This run uses the IHP SG13G2 PDK with a modified .lib file. The gates' delay, capacitance and power values were changed, so the results differ from those of the original IHP SG13G2. The other PDK files (.lef, .gds, wire RC) are unchanged.

--- src/rtl/elevator_call_scheduler_pkg.sv ---
// Shared sizing constants and travel-direction encoding for the elevator call scheduler.
package elevator_pkg;

   localparam int N_FLOORS = 20;
   localparam int FLOOR_W  = 5;

   typedef enum logic [1:0] {
      DIR_IDLE = 2'b00,
      DIR_UP   = 2'b01,
      DIR_DOWN = 2'b10
   } dir_t;

endpackage

--- src/rtl/elevator_call_scheduler_if.sv ---
// Button/lamp and state-controller signal bundle around the call scheduler.
interface elevator_call_scheduler_if #(
   parameter int N       = elevator_pkg::N_FLOORS,
   parameter int FLOOR_W = elevator_pkg::FLOOR_W
);

   logic [N-1:0]       car_btn;
   logic [N-1:0]       hall_up_btn;
   logic [N-1:0]       hall_down_btn;
   logic [FLOOR_W-1:0] cur_floor;
   logic               moving;
   logic               door_open;
   logic [N-1:0]       dest_up;
   logic [N-1:0]       dest_down;
   logic               arrive;
   logic [N-1:0]       car_lamp;
   logic [N-1:0]       hall_up_lamp;
   logic [N-1:0]       hall_down_lamp;
   logic [1:0]         dir;
   logic               floor_err;

   modport master (
      output car_btn, hall_up_btn, hall_down_btn, cur_floor, moving, door_open,
      input  dest_up, dest_down, arrive, car_lamp, hall_up_lamp, hall_down_lamp,
             dir, floor_err
   );

   modport slave (
      input  car_btn, hall_up_btn, hall_down_btn, cur_floor, moving, door_open,
      output dest_up, dest_down, arrive, car_lamp, hall_up_lamp, hall_down_lamp,
             dir, floor_err
   );

endinterface

--- src/rtl/elevator_call_scheduler_floor_mask.sv ---
// Decodes the current floor into above/below/at bit masks; all masks are zero
// for an out-of-range floor so nothing downstream can act on it.
module elevator_floor_mask #(
   parameter int N       = elevator_pkg::N_FLOORS,
   parameter int FLOOR_W = elevator_pkg::FLOOR_W
) (
   input  logic [FLOOR_W-1:0] cur_floor,
   output logic               floor_valid,
   output logic [N-1:0]       above_mask,
   output logic [N-1:0]       below_mask,
   output logic [N-1:0]       at_mask
);

   localparam logic [FLOOR_W:0] N_VAL = (FLOOR_W+1)'(N);

   logic [FLOOR_W:0] cur_ext;

   assign cur_ext     = {1'b0, cur_floor};
   assign floor_valid = (cur_ext < N_VAL);

   genvar gi;
   generate
      for (gi = 0; gi < N; gi++) begin : g_bit
         localparam logic [FLOOR_W:0] IDX = (FLOOR_W+1)'(gi);
         assign above_mask[gi] = floor_valid && (IDX > cur_ext);
         assign below_mask[gi] = floor_valid && (IDX < cur_ext);
         assign at_mask[gi]    = floor_valid && (IDX == cur_ext);
      end
   endgenerate

endmodule

--- src/rtl/elevator_call_scheduler.sv ---
// Collective (SCAN) call scheduler: latches hall/car calls, holds travel direction
// and produces destination maps plus a registered stop strobe for the controller.
module elevator_call_scheduler #(
   parameter int N       = elevator_pkg::N_FLOORS,
   parameter int FLOOR_W = elevator_pkg::FLOOR_W
) (
   input logic                      clk,
   input logic                      reset,
   elevator_call_scheduler_if.slave bus
);

   import elevator_pkg::*;

   // Top floor has no up button, ground floor has no down button.
   localparam logic [N-1:0] UP_LEGAL   = ~(N'(1) << (N - 1));
   localparam logic [N-1:0] DOWN_LEGAL = ~N'(1);

   logic [N-1:0] car_reg,       car_next;
   logic [N-1:0] hall_up_reg,   hall_up_next;
   logic [N-1:0] hall_down_reg, hall_down_next;
   dir_t         dir_reg,       dir_next;
   logic         arrive_reg,    arrive_next;
   logic         floor_err_reg, floor_err_next;

   logic         floor_valid;
   logic [N-1:0] above_mask, below_mask, at_mask;
   logic [N-1:0] calls;
   logic [N-1:0] clr_car, clr_up, clr_down;
   logic         above, below;
   logic         here_car, here_up, here_down;

   elevator_floor_mask #(
      .N       (N),
      .FLOOR_W (FLOOR_W)
   ) u_floor_mask (
      .cur_floor   (bus.cur_floor),
      .floor_valid (floor_valid),
      .above_mask  (above_mask),
      .below_mask  (below_mask),
      .at_mask     (at_mask)
   );

   assign calls     = car_reg | hall_up_reg | hall_down_reg;
   assign above     = |(calls & above_mask);
   assign below     = |(calls & below_mask);
   assign here_car  = |(car_reg & at_mask);
   assign here_up   = |(hall_up_reg & at_mask);
   assign here_down = |(hall_down_reg & at_mask);

   // Service clears only the hall call matching the direction the cab will leave in.
   always_comb begin
      clr_car  = '0;
      clr_up   = '0;
      clr_down = '0;
      if (bus.door_open) begin
         clr_car = at_mask;
         if (dir_reg != DIR_DOWN) clr_up   = at_mask;
         if (dir_reg != DIR_UP)   clr_down = at_mask;
      end
   end

   assign car_next       = (car_reg | bus.car_btn) & ~clr_car;
   assign hall_up_next   = (hall_up_reg | (bus.hall_up_btn & UP_LEGAL)) & ~clr_up;
   assign hall_down_next = (hall_down_reg | (bus.hall_down_btn & DOWN_LEGAL)) & ~clr_down;
   assign floor_err_next = floor_err_reg | ~floor_valid;

   always_comb begin
      dir_next = dir_reg;
      if (!bus.moving && !bus.door_open) begin
         case (dir_reg)
            DIR_IDLE: begin
               if (above)      dir_next = DIR_UP;
               else if (below) dir_next = DIR_DOWN;
            end
            DIR_UP: begin
               if (!above) dir_next = below ? DIR_DOWN : DIR_IDLE;
            end
            DIR_DOWN: begin
               if (!below) dir_next = above ? DIR_UP : DIR_IDLE;
            end
            default: dir_next = DIR_IDLE;
         endcase
      end
   end

   // An opposite-direction hall call only stops the cab at the end of its run.
   always_comb begin
      arrive_next = 1'b0;
      if (!bus.door_open) begin
         arrive_next = here_car
                     || ((dir_reg != DIR_DOWN) && here_up)
                     || ((dir_reg != DIR_UP)   && here_down)
                     || ((dir_reg == DIR_UP)   && !above && here_down)
                     || ((dir_reg == DIR_DOWN) && !below && here_up);
      end
   end

   always_ff @(posedge clk) begin
      if (reset) begin
         car_reg       <= '0;
         hall_up_reg   <= '0;
         hall_down_reg <= '0;
         dir_reg       <= DIR_IDLE;
         arrive_reg    <= 1'b0;
         floor_err_reg <= 1'b0;
      end else begin
         car_reg       <= car_next;
         hall_up_reg   <= hall_up_next;
         hall_down_reg <= hall_down_next;
         dir_reg       <= dir_next;
         arrive_reg    <= arrive_next;
         floor_err_reg <= floor_err_next;
      end
   end

   assign bus.dest_up        = (dir_reg == DIR_UP)   ? (calls & above_mask) : '0;
   assign bus.dest_down      = (dir_reg == DIR_DOWN) ? (calls & below_mask) : '0;
   assign bus.arrive         = arrive_reg;
   assign bus.car_lamp       = car_reg;
   assign bus.hall_up_lamp   = hall_up_reg;
   assign bus.hall_down_lamp = hall_down_reg;
   assign bus.dir            = dir_reg;
   assign bus.floor_err      = floor_err_reg;

endmodule

--- src/flat_wrapper.sv ---
// flat-port wrapper written by rule: the top's interface ports become plain ports
module elevator_call_scheduler_flat import elevator_pkg::*;
#(
   parameter int N       = elevator_pkg::N_FLOORS,
   parameter int FLOOR_W = elevator_pkg::FLOOR_W
)
  (clk, reset, bus_car_btn, bus_hall_up_btn, bus_hall_down_btn, bus_cur_floor, bus_moving, bus_door_open, bus_dest_up, bus_dest_down, bus_arrive, bus_car_lamp, bus_hall_up_lamp, bus_hall_down_lamp, bus_dir, bus_floor_err);
  elevator_call_scheduler_if #(.N(N), .FLOOR_W(FLOOR_W)) bus_i ();
  input logic clk;
  input logic reset;
  input wire logic [$bits(bus_i.car_btn)-1:0] bus_car_btn;
  input wire logic [$bits(bus_i.hall_up_btn)-1:0] bus_hall_up_btn;
  input wire logic [$bits(bus_i.hall_down_btn)-1:0] bus_hall_down_btn;
  input wire logic [$bits(bus_i.cur_floor)-1:0] bus_cur_floor;
  input wire logic [$bits(bus_i.moving)-1:0] bus_moving;
  input wire logic [$bits(bus_i.door_open)-1:0] bus_door_open;
  output wire logic [$bits(bus_i.dest_up)-1:0] bus_dest_up;
  output wire logic [$bits(bus_i.dest_down)-1:0] bus_dest_down;
  output wire logic [$bits(bus_i.arrive)-1:0] bus_arrive;
  output wire logic [$bits(bus_i.car_lamp)-1:0] bus_car_lamp;
  output wire logic [$bits(bus_i.hall_up_lamp)-1:0] bus_hall_up_lamp;
  output wire logic [$bits(bus_i.hall_down_lamp)-1:0] bus_hall_down_lamp;
  output wire logic [$bits(bus_i.dir)-1:0] bus_dir;
  output wire logic [$bits(bus_i.floor_err)-1:0] bus_floor_err;
  assign bus_i.car_btn = bus_car_btn;
  assign bus_i.hall_up_btn = bus_hall_up_btn;
  assign bus_i.hall_down_btn = bus_hall_down_btn;
  assign bus_i.cur_floor = bus_cur_floor;
  assign bus_i.moving = bus_moving;
  assign bus_i.door_open = bus_door_open;
  assign bus_dest_up = bus_i.dest_up;
  assign bus_dest_down = bus_i.dest_down;
  assign bus_arrive = bus_i.arrive;
  assign bus_car_lamp = bus_i.car_lamp;
  assign bus_hall_up_lamp = bus_i.hall_up_lamp;
  assign bus_hall_down_lamp = bus_i.hall_down_lamp;
  assign bus_dir = bus_i.dir;
  assign bus_floor_err = bus_i.floor_err;
  elevator_call_scheduler #(.N(N), .FLOOR_W(FLOOR_W)) u_core (.clk(clk), .reset(reset), .bus(bus_i));
endmodule
--- config.mk ---
export PLATFORM = ihp-sg13g2
export DESIGN_NAME = elevator_call_scheduler_flat
export DESIGN_NICKNAME = d
export VERILOG_FILES = /design/src/rtl/elevator_call_scheduler_pkg.sv /design/src/rtl/elevator_call_scheduler_if.sv /design/src/rtl/elevator_call_scheduler_floor_mask.sv /design/src/rtl/elevator_call_scheduler.sv /design/src/flat_wrapper.sv
export SDC_FILE = /design/constraint.sdc
export NUM_CORES = 1
export LEC_CHECK = 0
export BUFFER_PORTS_ARGS = -buffer_cell sg13g2_buf_2
export CAP_MARGIN = 25
export CORE_AREA = 25 25 153 156
export CTS_CLUSTER_DIAMETER = 30
export DETAILED_ROUTE_END_ITERATION = 6
export DIE_AREA = 0 0 178 181
export LIB_FILES = /design/modified/sg13g2_stdcell_typ_1p20V_25C.lib
export PLACE_DENSITY = 0.8
export SYNTH_ARGS = -nofsm -noshare
export SYNTH_HDL_FRONTEND = slang
export SYNTH_SLANG_ARGS = --single-unit
--- constraint.sdc ---
create_clock -name clk -period 3.9 [get_ports clk]
set_clock_uncertainty 0.1 [all_clocks]
set_input_delay 0.585 -clock clk [delete_from_list [all_inputs] [get_ports clk]]
set_output_delay 0.585 -clock clk [all_outputs]
set_load 0.02 [all_outputs]
--- ihp-sg13g2_excerpts/config.mk ---
# Some lines of ihp-sg13g2/config.mk
# The design's config.mk overrides what is set with ?=.
export DONT_USE_CELLS += \
sg13g2_lgcp_1 \
sg13g2_sighold \
sg13g2_slgcp_1 \
sg13g2_dfrbp_2
export CORE_MARGIN ?= 17.5
export PLACE_DENSITY ?= 0.65
export MIN_ROUTING_LAYER    ?= Metal2
export MAX_ROUTING_LAYER    ?= Metal5
--- ihp-sg13g2_excerpts/tech.lef ---
# Some lines of ihp-sg13g2/lef/sg13g2_tech.lef
LAYER Metal2
  TYPE ROUTING ;
  DIRECTION VERTICAL ;
  PITCH 0.48 ;
  WIDTH 0.20 ;
END Metal2
LAYER Metal3
  TYPE ROUTING ;
  DIRECTION HORIZONTAL ;
  PITCH 0.42 ;
  WIDTH 0.20 ;
END Metal3
LAYER Metal4
  TYPE ROUTING ;
  DIRECTION VERTICAL ;
  PITCH 0.48 ;
  WIDTH 0.20 ;
END Metal4
LAYER Metal5
  TYPE ROUTING ;
  DIRECTION HORIZONTAL ;
  PITCH 0.42 ;
  WIDTH 0.20 ;
END Metal5
# Some lines of ihp-sg13g2/lef/sg13g2_stdcell.lef
SITE CoreSite
  CLASS CORE ;
  SIZE 0.48 BY 3.78 ;
END CoreSite
--- ihp-sg13g2_excerpts/setRC.tcl ---
# Some lines of ihp-sg13g2/setRC.tcl
# kohm/um and pF/um, for estimates until the routed wires are extracted.
set_layer_rc -layer Metal2 -resistance 2.53519E-03 -capacitance 1.69121E-04
set_layer_rc -layer Metal3 -resistance 1.54329E-03 -capacitance 1.82832E-04
set_layer_rc -layer Metal4 -resistance 6.31424E-04 -capacitance 1.66454E-04
set_layer_rc -layer Metal5 -resistance 6.84051E-04 -capacitance 8.57431E-05
set_wire_rc -signal -resistance 2.07259E-03 -capacitance 1.73072E-04
set_wire_rc -clock -resistance 2.48603E-03 -capacitance 1.44812E-04
--- ihp-sg13g2_excerpts/modified/cells.lib ---
/* Modified .lib (not the original IHP SG13G2 values) */
/* Excerpt of the modified library that the flow read. It holds, for a selection of cell families,
   the type with the most instances after synthesis of run 1. Some cells of the worst setup path
   after synthesis of run 1 are included. Delay tables are given for some arcs of that path, cut to
   the rows and columns near its slews and loads. The other tables are samples, cut to their first
   index points. Everything else is left out. */
/* /design/modified/sg13g2_stdcell_typ_1p20V_25C.lib (modified) */
library (sg13g2_stdcell_typ_1p20V_25C) {
  delay_model : table_lookup;
  capacitive_load_unit (1,pf);
  leakage_power_unit : "1pW";
  time_unit : "1ns";
  voltage_unit : "1V";
  nom_voltage : 1.2;
  power_lut_template (POWER_7x7ds1) {
    variable_1 : input_transition_time;
    variable_2 : total_output_net_capacitance;
  }
  lu_table_template (TIMING_DELAY_7x7ds1) {
    variable_1 : input_net_transition;
    variable_2 : total_output_net_capacitance;
  }
  power_lut_template (passive_POWER_7x1ds1) {
    variable_1 : input_transition_time;
  }
  cell (sg13g2_a21oi_1) {
    area : 9.072;
    cell_leakage_power : 80.1339;
    pin (Y) {
      direction : "output";
      function : "!((A1*A2)+B1)";
      timing () {
        related_pin : "A1";
        timing_sense : negative_unate;
        timing_type : combinational;
        cell_rise (TIMING_DELAY_7x7ds1) {
          index_1 ("0.0186, 0.0966, 0.174");
          index_2 ("0.001, 0.0234, 0.039");
          values ( \
            "0.068958, 0.262693, 0.395042", \
            "0.106792, 0.310408, 0.44338", \
            "0.127503, 0.350524, 0.485188" \
          );
        }
      }
      internal_power () {
        related_pin : "B1";
        rise_power (POWER_7x7ds1) {
          index_1 ("0.0186, 0.0966, 0.174");
          index_2 ("0.001, 0.0234");
          values ( \
            "0.0030426, 0.00364966", \
            "0.00296195, 0.00331201", \
            "0.00317088, 0.00320815" \
          );
        }
      }
    }
    pin (A1) {
      direction : "input";
      capacitance : 0.00373726;
      rise_capacitance : 0.00370254;
      fall_capacitance : 0.00377198;
    }
    pin (A2) {
      direction : "input";
      capacitance : 0.00378137;
      rise_capacitance : 0.00383882;
      fall_capacitance : 0.00372392;
    }
    pin (B1) {
      direction : "input";
      capacitance : 0.00356908;
      rise_capacitance : 0.00365651;
      fall_capacitance : 0.00348166;
    }
  }
  cell (sg13g2_and4_1) {
    area : 14.5152;
    cell_leakage_power : 126.084;
    pin (X) {
      direction : "output";
      function : "(A*B*C*D)";
      timing () {
        related_pin : "A";
        timing_sense : positive_unate;
        timing_type : combinational;
        cell_rise (TIMING_DELAY_7x7ds1) {
          index_1 ("0.0186, 0.0966, 0.174");
          index_2 ("0.001, 0.0234");
          values ( \
            "0.144504, 0.249745", \
            "0.182702, 0.288815", \
            "0.2139, 0.321177" \
          );
        }
      }
    }
    pin (A) {
      direction : "input";
      capacitance : 0.00241717;
      rise_capacitance : 0.00240353;
      fall_capacitance : 0.0024308;
    }
    pin (B) {
      direction : "input";
      capacitance : 0.00254571;
      rise_capacitance : 0.00258087;
      fall_capacitance : 0.00251054;
    }
    pin (C) {
      direction : "input";
      capacitance : 0.00254101;
      rise_capacitance : 0.00258567;
      fall_capacitance : 0.00249636;
    }
    pin (D) {
      direction : "input";
      capacitance : 0.00254913;
      rise_capacitance : 0.00260342;
      fall_capacitance : 0.00249484;
    }
  }
  cell (sg13g2_buf_1) {
    area : 7.2576;
    cell_leakage_power : 50.7458;
    pin (X) {
      direction : "output";
      function : "A";
    }
    pin (A) {
      direction : "input";
      capacitance : 0.00190125;
      rise_capacitance : 0.00192589;
      fall_capacitance : 0.0018766;
    }
  }
  cell (sg13g2_buf_2) {
    area : 9.072;
    pin (X) {
      direction : "output";
      function : "A";
      timing () {
        related_pin : "A";
        timing_sense : positive_unate;
        timing_type : combinational;
        cell_fall (TIMING_DELAY_7x7ds1) {
          index_1 ("0.0186, 0.0966");
          index_2 ("0.001, 0.0468");
          values ( \
            "0.103171, 0.20714", \
            "0.164486, 0.270652" \
          );
        }
      }
    }
    pin (A) {
      direction : "input";
      capacitance : 0.00220018;
      rise_capacitance : 0.00223692;
      fall_capacitance : 0.00216344;
    }
  }
  cell (sg13g2_buf_4) {
    area : 14.5152;
    pin (X) {
      direction : "output";
      function : "A";
      timing () {
        related_pin : "A";
        timing_sense : positive_unate;
        timing_type : combinational;
        cell_fall (TIMING_DELAY_7x7ds1) {
          index_1 ("0.0186, 0.0966");
          index_2 ("0.001, 0.0936");
          values ( \
            "0.105531, 0.214032", \
            "0.168738, 0.278943" \
          );
        }
      }
    }
    pin (A) {
      direction : "input";
      capacitance : 0.00310981;
      rise_capacitance : 0.00324173;
      fall_capacitance : 0.00297789;
    }
  }
  cell (sg13g2_buf_8) {
    area : 23.5872;
    pin (X) {
      direction : "output";
      function : "A";
      timing () {
        related_pin : "A";
        timing_sense : positive_unate;
        timing_type : combinational;
        cell_fall (TIMING_DELAY_7x7ds1) {
          index_1 ("0.0186, 0.0966");
          index_2 ("0.001, 0.1872");
          values ( \
            "0.106539, 0.217307", \
            "0.169335, 0.282147" \
          );
        }
      }
    }
    pin (A) {
      direction : "input";
      capacitance : 0.00719526;
      rise_capacitance : 0.00731543;
      fall_capacitance : 0.00707508;
    }
  }
  cell (sg13g2_dfrbpq_1) {
    area : 48.9888;
    cell_leakage_power : 229.732;
    pin (Q) {
      direction : "output";
      function : "IQ";
      timing () {
        related_pin : "CLK";
        timing_sense : non_unate;
        timing_type : rising_edge;
        cell_rise (TIMING_DELAY_7x7ds1) {
          index_1 ("0.0186, 0.0966");
          index_2 ("0.001, 0.0234");
          values ( \
            "0.154749, 0.21934", \
            "0.191944, 0.257105" \
          );
        }
      }
    }
    pin (CLK) {
      direction : "input";
      capacitance : 0.00335131;
      rise_capacitance : 0.00359291;
      fall_capacitance : 0.00306944;
      internal_power () {
        rise_power (passive_POWER_7x1ds1) {
          index_1 ("0.0186, 0.0966, 0.174");
          values ( \
            "0.0104945, 0.0101275, 0.0101526" \
          );
        }
      }
    }
    pin (D) {
      direction : "input";
      capacitance : 0.00171774;
      rise_capacitance : 0.00170553;
      fall_capacitance : 0.00172996;
    }
    pin (RESET_B) {
      direction : "input";
      capacitance : 0.00615486;
      rise_capacitance : 0.00616687;
      fall_capacitance : 0.00614484;
    }
    ff (IQ,IQN) {
      clear : "RESET_B'";
      clocked_on : "CLK";
      next_state : "D";
    }
  }
  cell (sg13g2_inv_1) {
    area : 5.4432;
    cell_leakage_power : 52.9227;
    pin (Y) {
      direction : "output";
      function : "!(A)";
      timing () {
        related_pin : "A";
        timing_sense : negative_unate;
        timing_type : combinational;
        cell_rise (TIMING_DELAY_7x7ds1) {
          index_1 ("0.0186, 0.0966");
          index_2 ("0.001, 0.0234");
          values ( \
            "0.0267341, 0.110366", \
            "0.0517834, 0.165593" \
          );
        }
      }
    }
    pin (A) {
      direction : "input";
      capacitance : 0.00346961;
      rise_capacitance : 0.00353223;
      fall_capacitance : 0.00340701;
    }
  }
  cell (sg13g2_mux2_1) {
    area : 18.144;
    cell_leakage_power : 135.486;
    pin (X) {
      direction : "output";
      function : "(!S*A0)+(S*A1)";
      timing () {
        related_pin : "A0";
        timing_sense : positive_unate;
        timing_type : combinational;
        cell_rise (TIMING_DELAY_7x7ds1) {
          index_1 ("0.0186, 0.0966, 0.174");
          index_2 ("0.001, 0.0234");
          values ( \
            "0.0917597, 0.173782", \
            "0.133007, 0.215416", \
            "0.161076, 0.244522" \
          );
        }
      }
    }
    pin (A0) {
      direction : "input";
      capacitance : 0.00342008;
      rise_capacitance : 0.0034723;
      fall_capacitance : 0.00336784;
    }
    pin (A1) {
      direction : "input";
      capacitance : 0.00354807;
      rise_capacitance : 0.00360009;
      fall_capacitance : 0.00349605;
    }
    pin (S) {
      direction : "input";
      capacitance : 0.00621188;
      rise_capacitance : 0.00626881;
      fall_capacitance : 0.00615496;
    }
  }
  cell (sg13g2_nand2_1) {
    area : 7.2576;
    cell_leakage_power : 58.4968;
    pin (Y) {
      direction : "output";
      function : "!(A*B)";
      timing () {
        related_pin : "A";
        timing_sense : negative_unate;
        timing_type : combinational;
        cell_rise (TIMING_DELAY_7x7ds1) {
          index_1 ("0.0966, 0.174, 0.3294");
          index_2 ("0.001, 0.0234");
          values ( \
            "0.054632, 0.161891", \
            "0.0677241, 0.204135", \
            "0.0841686, 0.269606" \
          );
        }
      }
      timing () {
        related_pin : "B";
        timing_sense : negative_unate;
        timing_type : combinational;
        cell_fall (TIMING_DELAY_7x7ds1) {
          index_1 ("0.0966, 0.174");
          index_2 ("0.001, 0.0234, 0.039");
          values ( \
            "0.074618, 0.206325, 0.28691", \
            "0.092464, 0.245449, 0.330003" \
          );
        }
      }
    }
    pin (A) {
      direction : "input";
      capacitance : 0.00314566;
      rise_capacitance : 0.00319113;
      fall_capacitance : 0.0031002;
    }
    pin (B) {
      direction : "input";
      capacitance : 0.00324615;
      rise_capacitance : 0.00337467;
      fall_capacitance : 0.00311762;
    }
  }
  cell (sg13g2_nor3_1) {
    area : 9.072;
    cell_leakage_power : 58.0013;
    pin (Y) {
      direction : "output";
      function : "!(A+B+C)";
      timing () {
        related_pin : "C";
        timing_sense : negative_unate;
        timing_type : combinational;
        cell_rise (TIMING_DELAY_7x7ds1) {
          index_1 ("0.0966, 0.174, 0.3294");
          index_2 ("0.001, 0.0234");
          values ( \
            "0.103107, 0.368063", \
            "0.124353, 0.407185", \
            "0.154065, 0.484345" \
          );
        }
      }
    }
    pin (A) {
      direction : "input";
      capacitance : 0.00361318;
      rise_capacitance : 0.00356416;
      fall_capacitance : 0.00366218;
    }
    pin (B) {
      direction : "input";
      capacitance : 0.00362671;
      rise_capacitance : 0.00361518;
      fall_capacitance : 0.00363826;
    }
    pin (C) {
      direction : "input";
      capacitance : 0.00347851;
      rise_capacitance : 0.00357142;
      fall_capacitance : 0.00338561;
    }
  }
  cell (sg13g2_o21ai_1) {
    area : 9.072;
    cell_leakage_power : 56.988;
    pin (Y) {
      direction : "output";
      function : "!((A1+A2)*B1)";
      timing () {
        related_pin : "A1";
        timing_sense : negative_unate;
        timing_type : combinational;
        cell_rise (TIMING_DELAY_7x7ds1) {
          index_1 ("0.0186, 0.0966, 0.174");
          index_2 ("0.001, 0.0234");
          values ( \
            "0.10962, 0.366748", \
            "0.156371, 0.419892", \
            "0.18677, 0.465375" \
          );
        }
      }
      internal_power () {
        related_pin : "B1";
        rise_power (POWER_7x7ds1) {
          index_1 ("0.0186, 0.0966");
          index_2 ("0.001, 0.0234");
          values ( \
            "0.00127734, 0.0016647", \
            "0.00116167, 0.00148667" \
          );
        }
      }
    }
    pin (A1) {
      direction : "input";
      capacitance : 0.00360756;
      rise_capacitance : 0.00370667;
      fall_capacitance : 0.00350844;
    }
    pin (A2) {
      direction : "input";
      capacitance : 0.00357444;
      rise_capacitance : 0.00377447;
      fall_capacitance : 0.00337442;
    }
    pin (B1) {
      direction : "input";
      capacitance : 0.0034343;
      rise_capacitance : 0.00353059;
      fall_capacitance : 0.00333801;
    }
  }
  cell (sg13g2_or3_1) {
    area : 12.7008;
    cell_leakage_power : 59.7423;
    pin (X) {
      direction : "output";
      function : "(A+B+C)";
      timing () {
        related_pin : "A";
        timing_sense : positive_unate;
        timing_type : combinational;
        cell_rise (TIMING_DELAY_7x7ds1) {
          index_1 ("0.0186, 0.0966");
          index_2 ("0.001, 0.0234");
          values ( \
            "0.112328, 0.230023", \
            "0.183469, 0.30185" \
          );
        }
      }
    }
    pin (A) {
      direction : "input";
      capacitance : 0.00246452;
      rise_capacitance : 0.00247457;
      fall_capacitance : 0.00245448;
    }
    pin (B) {
      direction : "input";
      capacitance : 0.00240125;
      rise_capacitance : 0.00243616;
      fall_capacitance : 0.00236634;
    }
    pin (C) {
      direction : "input";
      capacitance : 0.00228293;
      rise_capacitance : 0.00237442;
      fall_capacitance : 0.00219144;
    }
  }
  cell (sg13g2_tiehi) {
    area : 7.2576;
    cell_leakage_power : 45.8722;
    pin (L_HI) {
      direction : "output";
      function : "1";
    }
  }
}
The following results are with the modified .lib, not the original.
==> Word level (Yosys, flattened, before mapping) <==
Cells that the tools add are included.
{ "word_totals": {"inputBits": 69, "output_inout_bits": 104, "register_bits": 64, "word_cells": 187} }
{ "classes": {"mux": 14, "bitwise_logic": 18, "n_reduce_logical": 83, "eq_ne": 26, "magnitude_cmp": 40} }
{ "ops": {"columns": ["operator", "n"], "rows": [
  ["$and A20 B20 Y20", 8],
  ["$mux W20", 7],
  ["$reduce_or A20 Y1", 5],
  ["$or A20 B20 Y20", 4],
  ["$logic_and A1 B1 Y1", 66],
  ["$not A20 Y20", 3],
  ["$eq A4 B5 Y1 const A", 8],
  ["$gt A4 B5 Y1 const A", 8],
  ["$lt A4 B5 Y1 const A", 8],
  ["$eq A3 B5 Y1 const A", 4],
  ["$eq A5 B5 Y1 const A", 4],
  ["$gt A3 B5 Y1 const A", 4],
  ["$gt A5 B5 Y1 const A", 4],
  ["$lt A3 B5 Y1 const A", 4],
  ["$lt A5 B5 Y1 const A", 4],
  ["$or A20 B19 Y20", 1],
  ["$eq A2 B5 Y1 const A", 2],
  ["$gt A2 B5 Y1 const A", 2],
  ["$lt A1 B5 Y1 const A", 2],
  ["$lt A2 B5 Y1 const A", 2],
  ["$mux W2", 5],
  ["$logic_not A6 Y1", 1],
  ["$ne A2 B2 Y1 const B", 3],
  ["$pmux W2 S3", 1],
  ["15 further kinds", 21]
]} }

==> Logic depth before layout (Yosys ltp) <==
Gate-level depths: netlist of run 1.
{ "logic_depth": {"ltp_word": 9, "depth_mapped": 9, "ltp_nobuf": 7} }

==> By module <==
From an unflattened synthesis of run 1, not the netlist that was laid out.
{ "unflattened": {"cells_unflattened": 508, "hier_area_um2": 7230.4} }
{ "by_module_without_submodules": {"columns": ["module", "seq_area_each_um2", "cells_each", "instances", "area_per_inst_um2"], "rows": [
  ["elevator_call_scheduler", 3135.3, 414, 1, 6381.3],
  ["elevator_floor_mask", 0.0, 94, 1, 849.1]
]} }

==> Worst setup path after synthesis of run 1 <==
No wires, ideal clock.
{ "synth_path": {"path_kind": "input port to output port", "startpoint": "input bus_cur_floor[4]", "endpoint": "output bus_dest_down[3]", "t_required_ps": 3215, "stages": 7, "path_slack_ps": 1152, "path_buffers": 4, "arrival_time_ps": 2063, "path_cell_list": "buf_8 -> buf_4 -> buf_2 -> nand2_1 -> nand2_1 -> buf_1 -> nor3_1"} }
{ "synth_via": {"elab_chain_cells": 4, "word_cells_on_any_way": 5, "classes_between": "order compare (2); mux (1); bitwise (1); reduce/logical (1)"} }
{ "synth_rtl": {"columns": ["item", "line_no", "source"], "rows": [
  ["from (decl)", "flat_wrapper.sv:14", "input wire logic [$bits(bus_i.cur_floor)-1:0] bus_cur_floor;"],
  ["$lt A5 B5 Y1 or $lt A2 B5 Y1 (tied branches)", "elevator_call_scheduler_floor_mask.sv:19, elevator_call_scheduler_floor_mask.sv:26", null],
  ["$logic_and A1 B1 Y1 *", "elevator_call_scheduler_floor_mask.sv:26", "assign below_mask[gi] = floor_valid && (IDX < cur_ext);"],
  ["$and A20 B20 Y20 *", "elevator_call_scheduler.sv:117", "assign bus.dest_down = (dir_reg == DIR_DOWN) ? (calls & below_mask) : '0;"],
  ["$mux W20 *", "elevator_call_scheduler.sv:117", null],
  ["to (decl)", "flat_wrapper.sv:18", "output wire logic [$bits(bus_i.dest_down)-1:0] bus_dest_down;"]
]} }
Mark *: on every way between the ends. The rest lies on a longest branch, timed or not.

==> Worst setup path in the final report of run 1 <==
{ "layout_path": {"startpoint": "register u_core.dir_reg[0], in the netlist u_core.bus.dir[0]", "endpoint": "output bus_dest_up[16]"} }
{ "layout_via": {"elab_chain_cells": 2} }
{ "layout_rtl": {"columns": ["item", "line_no", "source"], "rows": [
  ["from (decl)", "elevator_call_scheduler.sv:21", "dir_t dir_reg, dir_next;"],
  ["from (signal assigned)", "elevator_call_scheduler.sv:110", "dir_reg <= dir_next;"],
  ["$eq A2 B1 Y1", "elevator_call_scheduler.sv:116", "assign bus.dest_up = (dir_reg == DIR_UP) ? (calls & above_mask) : '0;"],
  ["$mux W20", "elevator_call_scheduler.sv:116", null],
  ["to (decl)", "flat_wrapper.sv:17", "output wire logic [$bits(bus_i.dest_up)-1:0] bus_dest_up;"]
]} }
No other way between the ends.

==> Cells and area after synthesis of run 1, for the excerpt's cell types <==
{ "synth_cell_usage": {"columns": ["lib_cell", "n", "area_um2"], "rows": [
  ["a21oi_1", 81, 734.8],
  ["o21ai_1", 73, 662.3],
  ["dfrbpq_1", 64, 3135.3],
  ["nor3_1", 40, 362.9],
  ["nand2_1", 18, 130.6],
  ["buf_1", 17, 123.4],
  ["inv_1", 13, 70.8],
  ["buf_2", 12, 108.9],
  ["buf_8", 9, 212.3],
  ["or3_1", 8, 101.6],
  ["and4_1", 7, 101.6],
  ["mux2_1", 3, 54.4],
  ["buf_4", 3, 43.5],
  ["tiehi", 1, 7.3],
  ["types not in the excerpt (23)", 155, 1672.1],
  ["all cells", 504, 7521.7]
]} }

==> Slew, load and delay along the worst setup path after synthesis of run 1 <==
No wires, ideal clock.
{ "synth_launch": {"path_kind": "input port to output port", "input_arrival_ns": 0.5850} }
{ "synth_arcs": {"columns": ["lib_cell", "pins", "edge_in_out", "input_slew_ns", "fanout", "load_pF", "arc_delay_ns"], "rows": [
  ["buf_8", "A to X", "fall to fall", 0.0000, 8, 0.0226, 0.1043],
  ["buf_4", "A to X", "fall to fall", 0.0396, 10, 0.0340, 0.1613],
  ["buf_2", "A to X", "fall to fall", 0.0691, 10, 0.0343, 0.2196],
  ["nand2_1", "A to Y", "fall to rise", 0.1094, 6, 0.0206, 0.1548],
  ["nand2_1", "B to Y", "rise to fall", 0.1307, 4, 0.0125, 0.1552],
  ["buf_1", "A to X", "fall to fall", 0.1429, 10, 0.0355, 0.3076],
  ["nor3_1", "C to Y", "fall to rise", 0.1974, 1, 0.0200, 0.3748]
]} }
{ "synth_path_end": {"arrival_time_ns": 2.0625, "t_required_ns": 3.2150, "path_slack_ns": 1.1525} }

The following results are with the modified .lib, not the original.
==> results.yml, run 1 <==
timing:
  slew_headroom_pct: 72.2
  finalHoldViolCount: 0
  max_clock_freq_mhz: 305
  drv_fanout: 1
  rsz0062_at_grt: "no"
  drv_slew: 0
  min_period_ps: 3280
  worst_pin_slew_ps: 697
  setup_violations: 0
  fin_crit_sh_pct: 84.1
  setup_tns_ps: 0
floorplanning:
  taps: 0
  initial_utilization_pct: 46.0
  die_x_microns: 178
  top_level_ports: 173
  die_h_microns: 181
  core.rowCount: 34
  die_area_sq_mm: 0.0322
  core_area_sq_mm: 0.0163
logic_synthesis:
  yosysTopAreaCell: "dfrbpq_1"
  syn_area_sq_mm: 0.00752
  synth_area_leaders: "dfrbpq_1 (42%), a21oi_1 (9.8%), o21ai_1 (8.8%), nor3_1 (4.8%), nor2_1 (3.3%)"
  synth_ff_type: "dfrbpq_1"
  synthTopCellsByCount: "a21oi_1 (81), o21ai_1 (73), dfrbpq_1 (64)"
  synth_most_common_cell: "a21oi_1"
  synth_cells: 504
  yosys_warnings: 1
  ys_ff_latch: 64
  avgSynthCellArea_sq_um: 14.9
  yosysTopAreaCellShare_pct: 41.7
  seq_area_frac_synth_pct: 41.7
  synth.distinct_cells: 37
clocking:
  cts.path.max_buffers: 2
  cts_resized: 0
  ctsHoldBuffers: 0
  cts_tree: "done"
  cts.sinks: 64
  clk_latency_ps: 570
  post-cts-setup-buffer-count: 0
  htree_levels: 4
  cts_root_buf: "buf_4"
  numCtsBuffers: 17
  path_clk_slew_ps: 60
run:
  drv_cap: 0
layout:
  nFillCells: 932
  final_cells: 756
  nNetsFinal: 827
  drive_gt1_share_pct: 26.7
  seqCellArea_sq_mm: 0.00314
  multi_input_area_sq_mm: 0.00372
  diodes: 0
  post-route-util_pct: 59.1
  syn_to_final_growth_pct: 28.4
routing:
  drc: 0
  firstDrtPassIters: 5
  wl_metal3_microns: 11200
  drtIter0Drc: 353
  vias: 4889
  drt-wirelength-per-cell_microns: 32.6
  wirelength_microns: 24700
  metal2Wirelength_microns: 11800
  wl_metal4_microns: 1650
  viasPerCell: 6.47
  antenna_left: 0
power_and_ir_drop:
  comb_power_share_pct: 15.8
  cellPowerDensity_mw_per_mm2: 168
  p_seq_share_pct: 56.4
  leakage_nw: 333
  p_int_w: 0.00123
  irDropWorstVdd_mv: 6.12
  clkPwrFrac_pct: 27.9
  sw_frac_of_total_pct: 24.1
  p_switching_w: 0.000391
critical_path:
  r2r_setup_slack_ps: 1360
  regToRegEndpoint: "u_core.bus.arrive"
  crit_path_start_kind: "flip-flop"
  worstPathArrival_ps: 2590
  worstSetupEndpointType: "output pin"
  cp.required_ps: 3210
  r2r-start: "u_core.bus.car_lamp[6]"
  worstSetupPathType: "reg2out"
  r2r_cells: 7
  critPathMaxFanout: 8
worst_hold_path:
  holdPathEnd: "u_core.bus.floor_err"
  min_path_type: "in2reg"
  hold-path-cell-count: 2
  min_from: "reset"
placement:
  dpl.hpwl_microns: 20700
  place_congestion: 0.589
  placedCellCount: 739
  portBuffers: 168
global_routing:
  grt_max_degree: 17
  grt_pass1_wl_microns: 36000
  overflow: 0
  grt_pass1_vias: 4857
  antenna_found_initial: 0
  grt_usage_pct: 10.2
status:
  status: "finished, violations left"
  violations: "fanout limit"
==> cells in the final DEF (no fill, tap or decap), drive strengths merged, types with 3 or more instances in the layout <==
cell,instances
a21o,5
a21oi,81
a221oi,5
a22oi,20
and2,7
and3,3
and4,7
buf,231
dfrbpq,64
inv,14
mux2,3
nand2,19
nand2b,10
nand3,6
nand3b,3
nand4,10
nor2,35
nor2b,10
nor3,48
nor4,16
o21ai,73
or2,10
or3,8
tiehi,64
==> critical path, stage by stage (launching register included) <==
cell      delay [ps]
dfrbpq_1         220
buf_1            280
nand2_1          380
buf_1            380
buf_1            320
nor3_1           200
buf_2            250
==> per-layer routing <==
metal	global-route usage [%]	part of all wire (%)	up-vias
Metal5	0	0.10	-
Metal4	0.991	6.7	5
Metal3	16.3	46	260
Metal2	24.3	48	2291
Metal1	-	-	2333
==> per-stage QoR <==
step / hold WS, ps / setup WS [ps] / instance area, sq um / power [W]
detailed placement: 237 / 663 / 9270 / 0.00118
global route: 82.3 / 370 / 9660 / 0.00168
floorplan: 263 / 1150 / 7990 / 0.00108
finish: 130 / 620 / 9660 / 0.00162
global placement: 226 / 680 / 9270 / 0.00117
CTS: 107 / 607 / 9660 / 0.00162
==> worst max path at each step <==
stage | from | to | slack (ps) | depth (start not counted)
3_3_place_gp | bus_cur_floor[1] | u_core.bus.arrive | 680 | 10
6_report | u_core.bus.dir[0] | bus_dest_up[16] | 620 | 6
2_1_floorplan | bus_cur_floor[4] | bus_dest_down[3] | 1150 | 7
4_1_cts | u_core.bus.dir[0] | bus_dest_up[16] | 610 | 6
5_1_grt | u_core.bus.dir[0] | bus_dest_up[16] | 370 | 6
3_5_place_dp | bus_cur_floor[1] | u_core.bus.arrive | 660 | 10
==> cell type report <==
type | count | share of cell area [%]
clock buffer | 17 | 4.06
inverter | 14 | 0.808
multi-input combinational | 381 | 38.5
sequential | 64 | 32.5
tie | 66 | 4.96
timing repair buffer | 214 | 19.2
==> power by group through the flow <==
stage / sequential (W) / clock, W / combinational (W)
final: 0.000914 / 0.000452 / 0.000256
after CTS: 0.000914 / 0.000458 / 0.000251
after global routing: 0.000918 / 0.000486 / 0.000278
after detailed placement: 0.000928 / 0 / 0.000250
after global placement: 0.000927 / 0 / 0.000246
after floorplan: 0.000940 / 0 / 0.000138
==> cell families (layout without fill, tap and decap cells) <==
kind of cell	Yosys count	after routing	share of synthesized area, %
AND/OR/NAND/NOR	194	194	25.4
flip-flops	64	64	41.7
AO/OA/AOI/OAI	184	184	23.3
buffers and inverters	57	245	8.73
other	2	66	0.193
multiplexers	3	3	0.724
Note: power is estimated with default switching activity, not from simulation.
==> run 2: changes to the inputs <==
--- a/config.mk
+++ b/config.mk
@@ -5,14 +5,15 @@
 export SDC_FILE = /design/constraint.sdc
 export NUM_CORES = 1
 export LEC_CHECK = 0
+export ABC_AREA = 1
 export BUFFER_PORTS_ARGS = -buffer_cell sg13g2_buf_2
 export CAP_MARGIN = 25
-export CORE_AREA = 25 25 153 156
+export CORE_AREA = 25 25 155 158
 export CTS_CLUSTER_DIAMETER = 30
 export DETAILED_ROUTE_END_ITERATION = 6
-export DIE_AREA = 0 0 178 181
+export DIE_AREA = 0 0 180 183
 export LIB_FILES = /design/modified/sg13g2_stdcell_typ_1p20V_25C.lib
-export PLACE_DENSITY = 0.8
+export PLACE_DENSITY = 0.83
 export SYNTH_ARGS = -nofsm -noshare
 export SYNTH_HDL_FRONTEND = slang
 export SYNTH_SLANG_ARGS = --single-unit
==> constraint.sdc (replaced) <==
create_clock -name clk -period 2.9 [get_ports clk]
set_clock_uncertainty 0.1 [all_clocks]
set_input_delay 0.435 -clock clk [delete_from_list [all_inputs] [get_ports clk]]
set_output_delay 0.435 -clock clk [all_outputs]
set_load 0.02 [all_outputs]
The following results are with the modified .lib, not the original.
==> results.yml, run 2 <==
timing:
  min_period_ps: 2740
  setup_violations: 0
  max_clock_freq_mhz: 364
  fin_crit_sh_pct: 94.6
  drv_slew: 0
  setup_tns_ps: 0
  drv_fanout: 1
  whs_ps: 43.9
  rsz0062_at_grt: "no"
  worst_pin_slew_ps: 423
  slew_headroom_pct: 83.1
  finalHoldViolCount: 0
worst_hold_path:
  hold-path-cell-count: 3
  holdPathEnd: "u_core.bus.car_lamp[2]"
  min_from: "bus_car_btn[2]"
  min_path_type: "in2reg"
floorplanning:
  initial_utilization_pct: 47.0
  top_level_ports: 173
  die_x_microns: 180
  core.rowCount: 34
  die_h_microns: 183
  taps: 0
  die_area_sq_mm: 0.0329
  core_area_sq_mm: 0.0166
layout:
  nNetsFinal: 952
  final_cell_mix: "buf_2 (168), nor2_1 (166), nand2_1 (93)"
  drive_gt1_share_pct: 25.7
  syn_to_final_growth_pct: 29.1
  layout_commonest_cell: "buf_2"
  diodes: 0
  nFillCells: 996
logic_synthesis:
  synthTopCellsByCount: "nor2_1 (167), nand2_1 (93), inv_1 (65)"
  synth_area_leaders: "dfrbpq_1 (40%), nor2_1 (16%), nand2_1 (8.7%), nor3_1 (6.3%), inv_1 (4.5%)"
  yosys_warnings: 1
  synth.distinct_cells: 28
  synth_ff_type: "dfrbpq_1"
  synth_simple_gate_area_share_pct: 43.0
  avgSynthCellArea_sq_um: 12.4
  syn_area_sq_mm: 0.00780
  synth_xor_area_share_pct: 0
  synth_cells: 628
  synth_comb_area_leader: "simple AND/OR/NAND/NOR gates"
  ys_ff_latch: 64
  synth_most_common_cell: "nor2_1"
  synth_compound_area_share_pct: 6.65
  seq_area_frac_synth_pct: 40.2
  yosysTopAreaCellShare_pct: 40.2
  muxShareOfSynthArea_pct: 0
  yosysTopAreaCell: "dfrbpq_1"
critical_path:
  critPathMaxFanout: 8
  path_cells: "inv_1 -> nor2_2 -> inv_2 -> buf_1 -> nor3_1 -> buf_2"
  cp_slowest_stage_delay_ps: 350
  cp_top_family: "buffers and inverters"
  cp.required_ps: 2370
  crit_path_start_kind: "flip-flop"
  worstPathArrival_ps: 2210
  r2r_setup_slack_ps: 690
  worstSetupPathType: "reg2out"
  cp_num_buf_inv: 4
  cp-startpoint: "u_core.bus.dir[0]"
  cp_slowest_cell: "buf_1"
  r2r-start: "u_core.bus.car_lamp[6]"
  r2r_cells: 14
  regToRegEndpoint: "u_core.bus.dir[1]"
  worstSetupEndpointType: "output pin"
routing:
  drt-wirelength-per-cell_microns: 26.9
  drc: 0
  viasPerCell: 5.46
  metal2Wirelength_microns: 11500
  vias: 4809
  firstDrtPassIters: 4
  wirelength_microns: 23700
  wl_metal4_microns: 1010
  antenna_left: 0
  drtIter0Drc: 246
  wl_metal3_microns: 11200
global_routing:
  grt_pass1_wl_microns: 34600
  overflow: 0
  grt_usage_pct: 9.49
  grt_max_degree: 17
  grt_pass1_vias: 4922
  antenna_found_initial: 0
status:
  status: "finished, violations left"
  violations: "fanout limit"
power_and_ir_drop:
  cellPowerDensity_mw_per_mm2: 216
  leakage_nw: 319
  irDropWorstVdd_mv: 3.49
  p_int_w: 0.00166
  clkPwrFrac_pct: 28.0
  p_seq_share_pct: 56.5
  comb_power_share_pct: 15.6
  sw_frac_of_total_pct: 23.7
  p_switching_w: 0.000514
clocking:
  clk_latency_ps: 560
  cts_tree: "done"
  cts_root_buf: "buf_4"
  cts.path.max_buffers: 2
  post-cts-setup-buffer-count: 0
  numCtsBuffers: 17
  path_clk_slew_ps: 60
  cts.sinks: 64
  htree_levels: 4
placement:
  place_congestion: 0.593
  portBuffers: 168
  dpl.hpwl_microns: 20400
run:
  drv_cap: 0
[run 2: changes by cell type after synthesis, moves of 21 or more]
cell	delta
o21ai_1	-55
nand2_1	+75
inv_1	+52
nand3_1	+21
nor2_1	+133
a21oi_1	-58
[run 2: per-layer routing]
metal	vias up	track usage, %	share of wire, %
Metal1	2480	-	-
Metal2	2174	22.0	48
Metal3	153	16.4	47
Metal4	2	0.0813	4.2
Metal5	-	0	0.055
[run 2: kinds of logic after synthesis]
group | count (synthesis)
simple gates | 410
flops | 64
other cells | 2
buf+inv | 98
compound gates | 54
[run 2: per-stage QoR]
step | util (%) | power, W | cells | instance area [sq um] | worst slack (ps)
after CTS | 60.3 | 0.00218 | 878 | 10000 | 14.4
after floorplan | - | 0.00145 | 692 | 8260 | 718
after global placement | 58.0 | 0.00157 | 861 | 9620 | 218
after global routing | 60.6 | 0.00226 | 881 | 10100 | 55.5
final | 60.6 | 0.00217 | 881 | 10100 | 156
after detailed placement | 58.0 | 0.00157 | 861 | 9620 | 189
[run 2: area by class of cell]
cell class	count	area, sq um	area share (%)
Timing Repair Buffer	198	1770	17.6
Inverter	72	417	4.15
Sequential cell	64	3140	31.2
Tie cell	66	479	4.76
Multi-Input combinational cell	464	3870	38.5
Clock buffer	17	392	3.89
[run 2: tightest hold or removal path, stage by stage]
cell and delay (ps):
buf_2 100, nor2_1 80, nor3_1 60
[run 2: power by group through the flow]
| stage | logic [W] | clock network (W) | registers, W |
|---|---|---|---|
| floorplan | 0.000183 | 0 | 0.00126 |
| global placement | 0.000327 | 0 | 0.00124 |
| detailed placement | 0.000331 | 0 | 0.00124 |
| CTS | 0.000332 | 0.000620 | 0.00122 |
| global route | 0.000370 | 0.000658 | 0.00123 |
| finish | 0.000338 | 0.000607 | 0.00123 |
[run 2: worst max-delay path by stage]
stage / to / depth (start not counted)
after floorplan: u_core.bus.dir[1] / 15
after global placement: u_core.bus.dir[1] / 19
after detailed placement: u_core.bus.dir[1] / 18
after CTS: bus_dest_up[6] / 6
after global routing: bus_dest_up[6] / 6
final: bus_dest_up[6] / 6
[run 2: what timing repair did]
action | CTS | global route
hold endpoints to repair | 0 | 3
gates resized for setup | 1 | 1
hold buffers | 0 | 3
setup endpoints to repair | 2 | 8
pin swaps | 0 | 0
==> run 3: changes to the inputs <==
--- a/config.mk
+++ b/config.mk
@@ -8,12 +8,12 @@
 export ABC_AREA = 1
 export BUFFER_PORTS_ARGS = -buffer_cell sg13g2_buf_2
 export CAP_MARGIN = 25
-export CORE_AREA = 25 25 155 158
+export CORE_AREA = 25 25 149 152
 export CTS_CLUSTER_DIAMETER = 30
 export DETAILED_ROUTE_END_ITERATION = 6
-export DIE_AREA = 0 0 180 183
+export DIE_AREA = 0 0 174 177
 export LIB_FILES = /design/modified/sg13g2_stdcell_typ_1p20V_25C.lib
-export PLACE_DENSITY = 0.83
+export PLACE_DENSITY = 0.86
 export SYNTH_ARGS = -nofsm -noshare
 export SYNTH_HDL_FRONTEND = slang
 export SYNTH_SLANG_ARGS = --single-unit
==> constraint.sdc (replaced) <==
create_clock -name clk -period 2.6 [get_ports clk]
set_clock_uncertainty 0.1 [all_clocks]
set_input_delay 0.39 -clock clk [delete_from_list [all_inputs] [get_ports clk]]
set_output_delay 0.39 -clock clk [all_outputs]
set_load 0.02 [all_outputs]
The following results are with the modified .lib, not the original.
==> results.yml, run 3 (synthesis gave the netlist of run 2 again) <==
routing:
  wirelength_microns: 24500
  drtIter0Drc: 409
  viasPerCell: 5.50
  antenna_left: 0
  vias: 5173
  drt-wirelength-per-cell_microns: 26.1
  wl_metal4_microns: 1970
  firstDrtPassIters: 5
  wl_metal3_microns: 10700
  metal2Wirelength_microns: 11800
  drc: 0
critical_path:
  cp_slowest_cell: "buf_1"
  cp.required_ps: 2110
  critPathMaxFanout: 8
  cp_num_buf_inv: 4
  cp_slowest_stage_delay_ps: 320
  worstSetupEndpointType: "output pin"
  worstPathArrival_ps: 1960
  path_cells: "inv_1 -> nor2_1 -> inv_1 -> buf_1 -> nor2_1 -> buf_2"
  crit_path_start_kind: "flip-flop"
  worstSetupPathType: "reg2out"
  cp_top_family: "buffers and inverters"
global_routing:
  grt_max_degree: 17
  overflow: 0
  grt_pass1_wl_microns: 35600
  antenna_found_initial: 0
  grt_usage_pct: 10.4
  grt_pass1_vias: 5179
timing:
  min_period_ps: 2450
  finalHoldViolCount: 0
  slew_headroom_pct: 83.9
  worst_pin_slew_ps: 404
  max_clock_freq_mhz: 408
  drv_slew: 0
  drv_fanout: 1
  finalWorstSetupSlack_ps: 149
  rsz0062_at_grt: "yes"
  setup_violations: 0
  fin_crit_sh_pct: 94.3
placement:
  place_congestion: 0.576
  pre_cts_slack_ps: -2.91
  portBuffers: 168
  dpl.hpwl_microns: 19700
floorplanning:
  die_area_sq_mm: 0.0308
  die_x_microns: 174
  initial_utilization_pct: 50.7
  taps: 0
  die_h_microns: 177
  top_level_ports: 173
  core.rowCount: 33
  core_area_sq_mm: 0.0154
clocking:
  post-cts-setup-buffer-count: 0
  cts.sinks: 64
  cts.path.max_buffers: 2
  cts_root_buf: "buf_4"
  numCtsBuffers: 17
  cts_tree: "done"
  path_clk_slew_ps: 60
  clk_latency_ps: 570
  htree_levels: 4
layout:
  final_cell_mix: "buf_2 (170), nor2_1 (166), nand2_1 (93)"
  multi_input_area_sq_mm: 0.00387
  seqCellArea_sq_mm: 0.00314
  diodes: 0
  syn_to_final_growth_pct: 38.7
  layout_commonest_cell: "buf_2"
  drive_gt1_share_pct: 24.2
  post-route-util_pct: 70.3
  nNetsFinal: 1012
  nFillCells: 795
status:
  violations: "fanout limit"
  status: "finished, violations left"
power_and_ir_drop:
  irDropWorstVdd_mv: 4.27
  leakage_nw: 240
  cellPowerDensity_mw_per_mm2: 228
run:
  drv_cap: 0
worst_hold_path:
  min_path_type: "in2reg"
==> run 3: cell count changes in the layout (fill, tap and decap cells not counted) <==
| cell | change |
|---|---|
| buf_2 | +2 |
| dlygate4sd3_1 | +34 |
| buf_1 | +24 |
==> run 3: stage by stage <==
| stage | instances | hold slack (ps) | instance area (sq um) | total power (W) | setup TNS (ps) |
|---|---|---|---|---|---|
| floorplan | 692 | 262 | 8260 | 0.00161 | 0 |
| global placement | 887 | 211 | 9810 | 0.00176 | 0 |
| detailed placement | 887 | 230 | 9810 | 0.00176 | -2.91 |
| CTS | 938 | 0.135 | 10800 | 0.00246 | 0 |
| global route | 941 | 0.729 | 10800 | 0.00256 | -65.2 |
| finish | 941 | 31.2 | 10800 | 0.00247 | 0 |
==> run 3: power breakdown <==
| part | switching, W | internal, W |
|---|---|---|
| Combinational | 0.000256 | 0.000159 |
| Clock | 0.000281 | 0.000402 |
| Sequential | 0.0000510 | 0.00132 |
| Total | 0.000589 | 0.00188 |
==> run 3: path summary, 6_finish.rpt <==
path	end	from	slack, ps	cells after the start
worst max-delay path	bus_dest_down[4]	u_core.bus.dir[1]	150	6
worst min-delay path	u_core.bus.car_lamp[6]	bus_car_btn[6]	30	3
worst max register to register	u_core.bus.dir[1]	u_core.bus.hall_up_lamp[6]	390	15
worst min register to register	u_core.bus.floor_err	u_core.bus.floor_err	250	2
==> run 3: what timing repair did <==
action	in CTS	in global routing
hold buffers	34	3
hold endpoints to repair	34	3
gates resized for setup	2	2
endpoints found under the setup margin	18	12
==> run 3: metal layers <==
layer / global-route usage [%] / share of wire (%) / vias to the layer above
Metal5: 0 / 0.23 / -
Metal4: 1.24 / 8.0 / 7
Metal3: 16.4 / 44 / 268
Metal2: 25.0 / 48 / 2304
Metal1: - / - / 2594
==> run 3: worst min-delay path: cells and delay by family <==
family	cells	cell delay, ps
AND/OR/NAND/NOR	2	170
buffers and inverters	1	90
==> run 3: cell type report <==
cell class                 instances  area share, %
multi-input combinational        464           35.8
sequential                        64           29.0
timing repair buffer             258           23.3
tie                               66           4.43
inverter                          72           3.86
clock buffer                      17           3.62
